--- src/rtl/keypad_pkg.sv ---
// Shared keypad definitions: FSM states, key-to-matrix decode and bounce LFSR taps.
package keypad_pkg;

    typedef enum logic [2:0] {
        ST_IDLE,
        ST_BOUNCE_IN,
        ST_HOLD,
        ST_BOUNCE_OUT,
        ST_GAP
    } kp_state_e;

    // Right-shift Fibonacci form of taps 16,14,13,11: feedback from bits 0,2,3,5.
    localparam logic [15:0] LFSR_TAP_MASK = 16'h002D;

    function automatic logic [1:0] key_col_idx(input logic [3:0] key);
        return key[3:2];
    endfunction

    function automatic logic [1:0] key_row_idx(input logic [3:0] key);
        return key[1:0];
    endfunction

    function automatic logic [15:0] lfsr_next(input logic [15:0] state);
        return {^(state & LFSR_TAP_MASK), state[15:1]};
    endfunction

endpackage

--- src/rtl/keypad_matrix_emulator_if.sv ---
// Command handshake between a key-sequence source and the keypad emulator.
interface keypad_matrix_emulator_if;

    logic        cmd_valid;
    logic        cmd_ready;
    logic [3:0]  cmd_key;
    logic [15:0] cmd_hold;

    modport master (output cmd_valid, output cmd_key, output cmd_hold, input cmd_ready);
    modport slave  (input cmd_valid, input cmd_key, input cmd_hold, output cmd_ready);

endinterface

--- src/rtl/bounce_lfsr.sv ---
// 16-bit bounce-noise LFSR; advances only while enabled, synchronous reset to seed.
module bounce_lfsr
    import keypad_pkg::*;
#(
    parameter logic [15:0] SEED = 16'hACE1
) (
    input  logic clk,
    input  logic reset,
    input  logic en,
    output logic bit_out
);

    logic [15:0] lfsr_q;
    logic [15:0] lfsr_d;

    always_comb begin
        lfsr_d = lfsr_q;
        if (en) lfsr_d = lfsr_next(lfsr_q);
    end

    always_ff @(posedge clk) begin
        if (reset) lfsr_q <= SEED;
        else       lfsr_q <= lfsr_d;
    end

    assign bit_out = lfsr_q[0];

endmodule

--- src/rtl/keypad_matrix_emulator.sv ---
// 4x4 membrane keypad model: scripted key presses with contact bounce, answering column strobes on active-low rows.
//   state      | meaning
//   IDLE       | ready for a command, contact open
//   BOUNCE_IN  | contact follows LFSR noise while the key goes down
//   HOLD       | contact stably closed for max(hold,1) cycles
//   BOUNCE_OUT | contact follows LFSR noise while the key comes up
//   GAP        | contact open; done pulses on the way back to IDLE
module keypad_matrix_emulator
    import keypad_pkg::*;
#(
    parameter int unsigned BOUNCE_CYCLES = 64,
    parameter int unsigned GAP_CYCLES    = 256,
    parameter logic [15:0] LFSR_SEED     = 16'hACE1
) (
    input  logic                            clk,
    input  logic                            reset,
    keypad_matrix_emulator_if.slave         cmd,
    input  logic [3:0]                      col,
    output logic [3:0]                      row,
    output logic                            busy,
    output logic                            done
);

    localparam logic        HAS_BOUNCE  = (BOUNCE_CYCLES != 0);
    localparam logic [15:0] BOUNCE_LOAD = HAS_BOUNCE ? 16'(BOUNCE_CYCLES - 1) : 16'd0;
    localparam logic [15:0] GAP_LOAD    = (GAP_CYCLES != 0) ? 16'(GAP_CYCLES - 1) : 16'd0;

    kp_state_e   state_q, state_d;
    logic [15:0] cnt_q, cnt_d;
    logic [3:0]  key_q, key_d;
    logic [15:0] hold_load_q, hold_load_d;
    logic        contact_q, contact_d;
    logic        done_q, done_d;
    logic        busy_q, busy_d;
    logic        ready_q, ready_d;
    logic        lfsr_en;
    logic        lfsr_bit;
    logic [15:0] hold_load_in;
    logic        cnt_zero;

    bounce_lfsr #(.SEED(LFSR_SEED)) u_lfsr (
        .clk     (clk),
        .reset   (reset),
        .en      (lfsr_en),
        .bit_out (lfsr_bit)
    );

    // A zero hold still closes the contact for one cycle.
    assign hold_load_in = (cmd.cmd_hold == 16'd0) ? 16'd0 : cmd.cmd_hold - 16'd1;
    assign cnt_zero     = (cnt_q == 16'd0);

    always_comb begin
        state_d     = state_q;
        cnt_d       = cnt_q;
        key_d       = key_q;
        hold_load_d = hold_load_q;
        done_d      = 1'b0;
        case (state_q)
            ST_IDLE: begin
                if (cmd.cmd_valid) begin
                    key_d       = cmd.cmd_key;
                    hold_load_d = hold_load_in;
                    if (HAS_BOUNCE) begin
                        state_d = ST_BOUNCE_IN;
                        cnt_d   = BOUNCE_LOAD;
                    end else begin
                        state_d = ST_HOLD;
                        cnt_d   = hold_load_in;
                    end
                end
            end
            ST_BOUNCE_IN: begin
                if (cnt_zero) begin
                    state_d = ST_HOLD;
                    cnt_d   = hold_load_q;
                end else begin
                    cnt_d = cnt_q - 16'd1;
                end
            end
            ST_HOLD: begin
                if (cnt_zero) begin
                    if (HAS_BOUNCE) begin
                        state_d = ST_BOUNCE_OUT;
                        cnt_d   = BOUNCE_LOAD;
                    end else begin
                        state_d = ST_GAP;
                        cnt_d   = GAP_LOAD;
                    end
                end else begin
                    cnt_d = cnt_q - 16'd1;
                end
            end
            ST_BOUNCE_OUT: begin
                if (cnt_zero) begin
                    state_d = ST_GAP;
                    cnt_d   = GAP_LOAD;
                end else begin
                    cnt_d = cnt_q - 16'd1;
                end
            end
            ST_GAP: begin
                if (cnt_zero) begin
                    state_d = ST_IDLE;
                    done_d  = 1'b1;
                end else begin
                    cnt_d = cnt_q - 16'd1;
                end
            end
            default: state_d = ST_IDLE;
        endcase
    end

    // Outputs are decoded from the next state so they line up with state_q.
    always_comb begin
        lfsr_en   = (state_d == ST_BOUNCE_IN) || (state_d == ST_BOUNCE_OUT);
        busy_d    = (state_d != ST_IDLE);
        ready_d   = (state_d == ST_IDLE);
        contact_d = 1'b0;
        case (state_d)
            ST_BOUNCE_IN, ST_BOUNCE_OUT: contact_d = lfsr_bit;
            ST_HOLD:                     contact_d = 1'b1;
            default:                     contact_d = 1'b0;
        endcase
    end

    always_ff @(posedge clk) begin
        if (reset) begin
            state_q     <= ST_IDLE;
            cnt_q       <= 16'd0;
            key_q       <= 4'd0;
            hold_load_q <= 16'd0;
            contact_q   <= 1'b0;
            done_q      <= 1'b0;
            busy_q      <= 1'b0;
            ready_q     <= 1'b1;
        end else begin
            state_q     <= state_d;
            cnt_q       <= cnt_d;
            key_q       <= key_d;
            hold_load_q <= hold_load_d;
            contact_q   <= contact_d;
            done_q      <= done_d;
            busy_q      <= busy_d;
            ready_q     <= ready_d;
        end
    end

    always_comb begin
        row = 4'b1111;
        if (contact_q && !col[key_col_idx(key_q)]) row[key_row_idx(key_q)] = 1'b0;
    end

    assign cmd.cmd_ready = ready_q;
    assign busy          = busy_q;
    assign done          = done_q;

endmodule

--- src/flat_wrapper.sv ---
// flat-port wrapper written by rule: the top's interface ports become plain ports
module keypad_matrix_emulator_flat import keypad_pkg::*;
#(
    parameter int unsigned BOUNCE_CYCLES = 64,
    parameter int unsigned GAP_CYCLES    = 256,
    parameter logic [15:0] LFSR_SEED     = 16'hACE1
)
  (clk, reset, col, row, busy, done, cmd_cmd_valid, cmd_cmd_key, cmd_cmd_hold, cmd_cmd_ready);
  keypad_matrix_emulator_if cmd_i ();
  input  logic clk;
  input  logic reset;
  input  logic [3:0] col;
  output logic [3:0] row;
  output logic busy;
  output logic done;
  input wire logic [$bits(cmd_i.cmd_valid)-1:0] cmd_cmd_valid;
  input wire logic [$bits(cmd_i.cmd_key)-1:0] cmd_cmd_key;
  input wire logic [$bits(cmd_i.cmd_hold)-1:0] cmd_cmd_hold;
  output wire logic [$bits(cmd_i.cmd_ready)-1:0] cmd_cmd_ready;
  assign cmd_i.cmd_valid = cmd_cmd_valid;
  assign cmd_i.cmd_key = cmd_cmd_key;
  assign cmd_i.cmd_hold = cmd_cmd_hold;
  assign cmd_cmd_ready = cmd_i.cmd_ready;
  keypad_matrix_emulator #(.BOUNCE_CYCLES(BOUNCE_CYCLES), .GAP_CYCLES(GAP_CYCLES), .LFSR_SEED(LFSR_SEED)) u_core (.clk(clk), .reset(reset), .cmd(cmd_i), .col(col), .row(row), .busy(busy), .done(done));
endmodule
--- config.mk ---
export PLATFORM = ihp-sg13g2
export DESIGN_NAME = keypad_matrix_emulator_flat
export DESIGN_NICKNAME = d
export VERILOG_FILES = /design/src/rtl/keypad_pkg.sv /design/src/rtl/keypad_matrix_emulator_if.sv /design/src/rtl/bounce_lfsr.sv /design/src/rtl/keypad_matrix_emulator.sv /design/src/flat_wrapper.sv
export SDC_FILE = /design/constraint.sdc
export NUM_CORES = 1
export LEC_CHECK = 0
export ABC_AREA = 1
export BUFFER_PORTS_ARGS = -buffer_cell sg13g2_buf_2
export CORE_MARGIN = 24
export CORE_UTILIZATION = 54
export CTS_CLUSTER_DIAMETER = 150
export DETAILED_ROUTE_END_ITERATION = 10
export PLACE_DENSITY_LB_ADDON = 0.2
export SYNTH_ARGS = -nofsm -noshare
export SYNTH_HDL_FRONTEND = slang
export SYNTH_HIERARCHICAL = 1
export SYNTH_SLANG_ARGS = --single-unit
--- constraint.sdc ---
create_clock -name clk -period 1.77 [get_ports clk]
set_input_delay 0.2655 -clock clk [delete_from_list [all_inputs] [get_ports clk]]
set_output_delay 0.2655 -clock clk [all_outputs]
set_load 0.02 [all_outputs]
# [After elaboration in Yosys (flattened, before gate mapping)]
# Cells that the tools add are included.
[totals] register_bits=59 latchBits=0 mem_bits_rw=0 mem_bits_ro=0 inputBits=27 output_inout_bits=7 elab_cells=60 memories=0
[op_classes] add_sub_neg=2 multipliers=0 n_div=0 order_cmp=3 n_eq_ne=9 shifts=0 muxes=20 bitwise=2 reduce_logical=15
[op_table] cell="$mux W16" n=6
[op_table] cell="$pmux W16 S5" n=1
[op_table] cell="$logic_not A16 Y1" n=2
[op_table] cell="$sub A16 B1 Y16 const B" n=2
[op_table] cell="$reduce_xor A16 Y1" n=1
[op_table] cell="$mux W3" n=5
[op_table] cell="$pmux W3 S5" n=1
[op_table] cell="$eq A3 B2 Y1 const B" n=4
[op_table] cell="$eq A3 B1 Y1 const B" n=2
[op_table] cell="$logic_not A3 Y1" n=2
[op_table] cell="$lt A2 B3 Y1 const B" n=2
[op_table] cell="$reduce_bool A5 Y1" n=1
[op_table] cell="$mux W4" n=1
[op_table] cell="$ne A2 B2 Y1 const B" n=2
[op_table] cell="$not A4 Y4" n=1
[op_table] cell="$reduce_or A2 Y1" n=2
[op_table] cell="$eq A3 B3 Y1 const B" n=1
[op_table] cell="$mux W1" n=3
[op_table] cell="$reduce_and A3 Y1" n=1
[op_table] cell="$reduce_bool A3 Y1" n=1
[op_table] cell="$bmux W1 S2" n=1
[op_table] cell="$demux W1 S2" n=1
[op_table] cell="$ge A2 B1 Y1 const B" n=1
[op_table] cell="$logic_and A1 B1 Y1" n=2
[op_table] cell="other kinds (5)" n=5

# [Longest topological paths before layout]
# Gate-level depths: netlist of the first run.
[depth] ltp_word=6 ltp_mapped=19 mapped_depth_nobuf=18

# [Cells and area by module]
# Netlist of the first run, hierarchy kept.
[by_module_without_submodules] module="keypad_matrix_emulator" n_inst=1 cells_each=355 area_each_um2=4799.0 seq_area_each_um2=2106.5
[by_module_without_submodules] module="bounce_lfsr" n_inst=1 cells_each=71 area_each_um2=1391.6 seq_area_each_um2=783.8

# [Worst setup path after synthesis of the first run]
# No wires, ideal clock.
[synth_path] kind="flip-flop to flip-flop" from="register u_core.cnt_q[0]" to="register u_core.u_lfsr.lfsr_q[6]" setup_ns=0.119 t_arrival_ns=1.805 required_time_ns=1.651 path_slack_ns=-0.154 path_stages_with_launch=15 path_buffers=1 period_less_slack_ns=1.924 path_cell_list="dfrbpq_1 > nor2_2 > nand3_1 > nor3_2 > nand3_1 > nor3_1 > nand3_1 > nor3_2 > nand3_1 > nand2_1 > nand4_1 > buf_16 > inv_8 > o21ai_1 > a21o_1"
[synth_between] elab_chain_cells=5 word_cells_on_any_way=9 classes_between="eq/ne (2); mux (5); reduce/logical (2)"
[synth_rtl] element="from (decl)" line="keypad_matrix_emulator.sv:29" rtl="logic [15:0] cnt_q, cnt_d;"
[synth_rtl] element="from (signal assigned)" line="keypad_matrix_emulator.sv:138" rtl="cnt_q <= cnt_d;"
[synth_rtl] element="$logic_not A16 Y1 (*)" line="keypad_matrix_emulator.sv:50" rtl="assign cnt_zero = (cnt_q == 16'd0);"
[synth_rtl] element="$mux W3 (on tied branches)"
[synth_rtl] element="$pmux W3 S5 (*)" line="keypad_matrix_emulator.sv:58" rtl="case (state_q)"
[synth_rtl] element="$eq A3 B1 Y1 or $eq A3 B2 Y1 (tied branches)" line="keypad_matrix_emulator.sv:115" rtl="lfsr_en = (state_d == ST_BOUNCE_IN) || (state_d == ST_BOUNCE_OUT);"
[synth_rtl] element="$logic_or A1 B1 Y1 (*)" line="keypad_matrix_emulator.sv:115"
[synth_rtl] element="via u_core.lfsr_en" line="keypad_matrix_emulator.sv:36" rtl="logic lfsr_en;"
[synth_rtl] element="to (signal assigned)" line="bounce_lfsr.sv:23" rtl="else lfsr_q <= lfsr_d;"
[synth_rtl] element="to (decl)" line="bounce_lfsr.sv:13" rtl="logic [15:0] lfsr_q;"
# Mark *: on every way through the listed nets, which the timed path passes. The rest lies on a longest branch.
# A chain may end at the register's enable or synchronous reset.

# [Final worst setup path of the first run]
[layout_path] from="register u_core.cnt_q[0]" to="register u_core.u_lfsr.lfsr_q[9]"
# Same word-level chain as after synthesis.

==> results of run 1 <==
## Yosys cell counts
cell type | n | area [µm²]
sg13g2_nand2_1 | 110 | 798
sg13g2_dfrbpq_1 | 59 | 2890
sg13g2_inv_1 | 48 | 261
sg13g2_a21oi_1 | 38 | 345
sg13g2_o21ai_1 | 35 | 318
sg13g2_nand3_1 | 29 | 263
sg13g2_nor2_1 | 13 | 94.3
sg13g2_nand2_2 | 10 | 109
sg13g2_xnor2_1 | 8 | 116
sg13g2_a21oi_2 | 7 | 102
sg13g2_nor3_1 | 7 | 63.5
sg13g2_xor2_1 | 7 | 102
sg13g2_and2_1 | 6 | 54.4
sg13g2_nor2_2 | 6 | 65.3
sg13g2_buf_1 | 5 | 36.3
sg13g2_buf_8 | 5 | 118
sg13g2_nand2b_1 | 5 | 45.4
sg13g2_nor3_2 | 5 | 81.6
sg13g2_nand4_1 | 4 | 43.5
sg13g2_a21o_1 | 3 | 38.1
sg13g2_inv_2 | 3 | 21.8
sg13g2_a22oi_1 | 2 | 21.7
sg13g2_buf_16 | 2 | 90.7
sg13g2_buf_4 | 2 | 29.0
sg13g2_nand2b_2 | 2 | 29.0
sg13g2_tiehi | 2 | 14.5
sg13g2_inv_8 | 1 | 18.1
sg13g2_nor2b_1 | 1 | 9.07
sg13g2_nor2b_2 | 1 | 12.7
## per-layer routing
metal   vias up  GRT usage (%)  routed length [µm]
Metal1     1707              -                   -
Metal2     1317           18.6                6340
Metal3       93           9.47                4380
Metal4        0              0                 558
Metal5        -              0                   0
## layout make-up
type | count | area share, %
repair buffers | 105 | 13.2
clock inverters | 5 | 0.343
clock buffers | 27 | 5.85
multi-input cells | 299 | 34.9
flip-flops and latches | 59 | 36.4
tie cells | 59 | 5.39
inverters | 52 | 3.82
## per-stage QoR
step	instance area (µm²)	std cells
floorplan	6640	483
global placement	7170	560
detailed placement	7170	560
CTS	7750	597
global route	7940	606
finish	7940	606
## power by group
part	internal [mW]	switching, mW
registers	2.35	0.162
clock network	0.751	0.405
logic	1.02	1.23
## repair_timing
item	CTS	global route
pin swaps	12	9
setup endpoints to repair	31	38
setup buffers	5	9
hold buffers	0	0
resized for setup	14	10
## final timing paths
path	end	cells past startpoint	start
setup / recovery	u_core/u_lfsr/lfsr_q[9]	15	u_core/cnt_q[0]
hold / removal	u_core/key_q[3]	3	cmd_cmd_key[3]
setup reg to reg	u_core/u_lfsr/lfsr_q[9]	15	u_core/cnt_q[0]
hold reg to reg	u_core/u_lfsr/lfsr_q[7]	2	u_core/u_lfsr/lfsr_q[7]
## sequential cells by signal, indices dropped and copies added (netlist names)
register and count:
u_core/state_q 3, u_core/cnt_q 16, u_core/cmd.cmd_ready 1, u_core/hold_load_q 16, u_core/busy 1, u_core/key_q 4, u_core/done 1, u_core/u_lfsr/lfsr_q 16
u_core/contact_q 1
## cells by family after synthesis
kind of cell           after synthesis
flip-flops                          59
AO/OA/AOI/OAI                       85
XOR/XNOR                            15
buffers and inverters               66
other                                2
AND/OR/NAND/NOR                    199
## critical path: stages, from the launching register on
cell             delay (ns)
sg13g2_dfrbpq_2        0.19
sg13g2_nor2_2          0.07
sg13g2_nand3_1         0.12
sg13g2_nor3_2          0.10
sg13g2_nand3_1         0.15
sg13g2_nor3_2          0.10
sg13g2_nand3_1         0.12
sg13g2_nor3_2          0.09
sg13g2_nand3_1         0.13
sg13g2_buf_1           0.11
sg13g2_nand2_2         0.04
sg13g2_nand4_1         0.15
sg13g2_buf_8           0.15
sg13g2_buf_16          0.09
sg13g2_o21ai_1         0.11
sg13g2_a21oi_1         0.05
==> flow_metrics.tcl, run 1 <==
set metrics [dict create \
    num-nets-final 620 \
    area_of_the_die_um2 24000 \
    setup-violations-final 35 \
    max_cap_violations 0 \
    dr_total_vias 3117 \
    worst_slew_margin_rel_pct 86.2 \
    htree_num_levels 4 \
    period_share_pct 106 \
    grt_pass1_vias 3091 \
    static_leakage_nw 234 \
    unrepaired_setup_endpoints_after_global_routing "true" \
    end_kind "flip-flop" \
    viasPerCell 5.14 \
    fin_ws_ns -0.112 \
    port_buffers 33 \
    max_freq_mhz 531 \
    share_of_cells_above_drive_strength_1_pct 19.5 \
    globalRouteOverflowTotal 0 \
    track_usage_pct 6.74 \
    cts_sinks 59 \
    number_of_antenna_violations_at_the_first_check_in_global_routing 0 \
    synth.yosys.seq_area_share_pct 46.7 \
    wl_per_cell_um 18.6 \
    post-route-util_pct 72.7 \
    worst_ir_drop_vdd_mv 13.2 \
    cts_buffers 17 \
    tapCellCount 0 \
    fp.dieH_um 155 \
    totalPowerFinal_mw 5.92 \
    holdWs_ns 0.142 \
    drt_drc_violations_left 0 \
    outcome "finished with violations" \
    power.density_cell_area_nw_per_um2 746 \
    synthMuxAreaShare_pct 0 \
    synth_unique_cells 29 \
    first_pass_drt_iterations 4 \
    register_area_um2 2890 \
    syn_avg_cell_area_um2 14.5 \
    violations_in_the_final_reports "max-fanout violations, negative setup slack" \
    synth-simple-area-share_pct 27.0 \
    worst-setup-path-type "flip-flop to flip-flop" \
    dp_worst_setup_slack_ns -0.0602 \
    grt_start_max_net_pins 17 \
    timing.critical_path.from_type "flip-flop" \
    required_ns 1.98 \
    flow.area_growth_from_synthesis_pct 28.3 \
    gp_congestion 0.483 \
    placeable_area_um2 10900 \
    fillers 533 \
    timing.critical_path.fanout_max 8 \
    combinational_family_with_the_most_area_after_synthesis "simple AND/OR/NAND/NOR gates" \
    latest_clock_arrival_within_the_worst_skew_pair_ns 0.33 \
    rrSetupSlack_ns -0.11 \
    commonest_cells_after_routing_fill_and_taps_aside "sg13g2_nand2_1 (98), sg13g2_buf_1 (67), sg13g2_tiehi (59)" \
    num_antenna_cells 0 \
    postRouteAntennaNets 0 \
    synth-compound-area-share_pct 13.3 \
    timing.final.crit_period_ns 1.88 \
    drt_first_iter_violations 224 \
    rows 27 \
    layout.cells.most_common "sg13g2_nand2_1" \
    cts.clk_slew.worst_paths_ns 0.03 \
    final.setup.tns_ns -2.58 \
    yosysWarningCount 5 \
    grt_pass1_wl_um 18400 \
    hold_path.class "input port to flip-flop" \
    die_width_um 155 \
    critical_path_arrival_ns 2.09 \
    dp_hpwl_um 8620 \
    final.setup_skew_ns 0.00360 \
    final_max_slew_viol_count 0 \
    timing_worst_slew_pin_value_ns 0.346 \
    syn-cell-area_um2 6190 \
    synth-seq-cells 59 \
    boundaryPins 34 \
    root_buffer "sg13g2_buf_4" \
    multi_input_area_um2 2770 \
    tritoncts "built" \
    drv_fanout 1 \
    initial_util_pct 56.7 \
    synth_xor_area_share_pct 3.52 \
    wirelength_um 11300 \
    finalHoldViolCount 0 \
    cts.path.max_buffers 2 \
    netlist_instances 426 \
]
Power figures use the tool's default switching activity.
==> inputs of run 2 (changes only) <==
--- a/config.mk
+++ b/config.mk
@@ -8,7 +8,7 @@
 export ABC_AREA = 1
 export BUFFER_PORTS_ARGS = -buffer_cell sg13g2_buf_2
 export CORE_MARGIN = 24
-export CORE_UTILIZATION = 54
+export CORE_UTILIZATION = 47
 export CTS_CLUSTER_DIAMETER = 150
 export DETAILED_ROUTE_END_ITERATION = 10
 export PLACE_DENSITY_LB_ADDON = 0.2
==> run 2 against run 1 <==
Routed wire length increased by 0.96%. Non-clock buffer count increased by 18. Combinational power increased by 8%. Sequential power about the same. Global-route usage decreased by 0.46 points. Design area increased by 2.3%. Via count increased by 1.7%. Flip-flop and latch count unchanged. The run still ends with max-fanout violations, negative setup slack unresolved. Largest cell class unchanged. Sequential share of layout area decreased by 0.78 points. Critical path type unchanged.
==> flow_metrics.tcl, run 2 (synthesis results as in run 1) <==
set metrics [dict create \
    worst-setup-path-type "flip-flop to flip-flop" \
    drt_drc_violations_left 0 \
    end_kind "flip-flop" \
    final.setup_skew_ns 0.00644 \
    fin_area_um2 8120 \
    rrSetupSlack_ns -0.13 \
    period_share_pct 107 \
    reg2reg_to "u_core/u_lfsr/lfsr_q[6]" \
    gp_congestion 0.493 \
    root_buffer "sg13g2_buf_4" \
    cts_sinks 59 \
    initial_util_pct 49.2 \
    globalRouteOverflowTotal 0 \
    power.density_cell_area_nw_per_um2 753 \
    grt_pass1_wl_um 18800 \
    worst_slew_margin_rel_pct 86.5 \
    tapCellCount 0 \
    reg_top3 "u_core/cnt_q x16, u_core/hold_load_q x16, u_core/u_lfsr/lfsr_q x16" \
    viasPerCell 5.08 \
    unrepaired_setup_endpoints_after_global_routing "true" \
    latest_clock_arrival_within_the_worst_skew_pair_ns 0.34 \
    cts_hold_buffers 0 \
    flow.area_growth_from_synthesis_pct 31.2 \
    drv_fanout 1 \
    rr_startpoint "u_core/cnt_q[1]" \
    r2r_cells 16 \
    timing.critical_path.fanout_max 5 \
    violations_in_the_final_reports "max-fanout violations, negative setup slack" \
    final.setup.tns_ns -2.67 \
    layout.cells.most_common "sg13g2_nand2_1" \
    postRouteAntennaNets 0 \
    max_freq_mhz 526 \
    placeable_area_um2 12600 \
    post-route-util_pct 64.6 \
    cts_buffers 17 \
    final_max_slew_viol_count 0 \
    port_buffers 33 \
    boundaryPins 34 \
    totalPowerFinal_mw 6.11 \
    grt_start_max_net_pins 17 \
    grt_pass1_vias 3155 \
    track_usage_pct 6.28 \
    placed_cell_area_um2 7260 \
    number_of_antenna_violations_at_the_first_check_in_global_routing 0 \
    fin_ws_ns -0.133 \
    required_ns 1.99 \
    first_pass_drt_iterations 4 \
    drt_first_iter_violations 227 \
    dp_hpwl_um 8600 \
    endpoint "u_core/u_lfsr/lfsr_q[6]" \
    timing.critical_path.from_type "flip-flop" \
    hold_path.class "input port to flip-flop" \
    critical_path_arrival_ns 2.12 \
    htree_num_levels 4 \
    rows 29 \
    timing.final.crit_period_ns 1.90 \
    critical_path.startpoint "u_core/cnt_q[1]" \
    finalHoldViolCount 0 \
    wl_per_cell_um 18.2 \
    final-instance-count-excl-fill 624 \
    setup-violations-final 36 \
    max_cap_violations 0 \
    tritoncts "built" \
    dr_total_vias 3170 \
    cts.path.max_buffers 2 \
    cts.clk_slew.worst_paths_ns 0.03 \
    area_of_the_die_um2 26500 \
    timing_worst_slew_pin_value_ns 0.339 \
    num_antenna_cells 0 \
    post-place-cells 564 \
    outcome "finished with violations" \
    commonest_cells_after_routing_fill_and_taps_aside "sg13g2_nand2_1 (96), sg13g2_buf_1 (78), sg13g2_tiehi (59)" \
    share_of_cells_above_drive_strength_1_pct 20.8 \
    fp.dieH_um 163 \
    dp_worst_setup_slack_ns -0.0874 \
    num-nets-final 638 \
    static_leakage_nw 326 \
    die_width_um 163 \
    holdWs_ns 0.134 \
    wirelength_um 11400 \
    worst_ir_drop_vdd_mv 12.9 \
]
run 2: how the worst min path moves through the flow:
stage / end / cells after the start / slack, ns / start
2_1_floorplan: u_core/u_lfsr/lfsr_q[14] / 2 / 0.27 / u_core/u_lfsr/lfsr_q[15]
3_3_place_gp: u_core/cnt_q[7] / 2 / 0.28 / u_core/cnt_q[7]
3_5_place_dp: u_core/cnt_q[7] / 2 / 0.29 / u_core/cnt_q[7]
4_1_cts: u_core/hold_load_q[14] / 3 / 0.12 / cmd_cmd_hold[15]
5_1_grt: u_core/key_q[2] / 3 / 0.11 / cmd_cmd_key[2]
6_report: u_core/hold_load_q[14] / 3 / 0.13 / cmd_cmd_hold[15]
run 2: where the power goes:
group	switching, mW	internal [mW]	total [mW]
combinational	1.28	1.16	2.44
sequential	0.165	2.35	2.51
clock	0.407	0.752	1.16
total	1.85	4.26	6.11
run 2: worst max-delay path: stages, from the launching register on:
cell	delay [ns]
sg13g2_dfrbpq_2	0.19
sg13g2_nor2_2	0.07
sg13g2_nand3_1	0.11
sg13g2_nor3_2	0.14
sg13g2_nand3_1	0.17
sg13g2_nor3_2	0.09
sg13g2_nand3_1	0.12
sg13g2_nor3_2	0.09
sg13g2_nand3_1	0.16
sg13g2_nand2_2	0.07
sg13g2_nand4_1	0.12
sg13g2_buf_2	0.12
sg13g2_buf_8	0.08
sg13g2_buf_8	0.08
sg13g2_inv_8	0.02
sg13g2_o21ai_1	0.05
sg13g2_a21o_1	0.11
run 2: final cells by class:
| class | instances | area [µm²] |
|---|---|---|
| multi-input cells | 299 | 2790 |
| clock buffers | 27 | 464 |
| clock inverters | 5 | 27.2 |
| tie cells | 59 | 428 |
| fillers | 667 | 4460 |
| flip-flops and latches | 59 | 2890 |
| inverters | 52 | 308 |
| repair buffers | 123 | 1210 |
run 2: what timing repair did:
action,in CTS,in global routing
pin swaps,13,11
hold endpoints to repair,0,0
resized for setup,22,5
setup endpoints to repair,34,38
setup buffers,24,7
run 2: layer usage:
layer	track usage, %	wire [µm]	vias to the layer above
Metal5	0	0	-
Metal4	0.103	312	0
Metal3	8.87	4530	72
Metal2	17.1	6550	1350
Metal1	-	-	1748
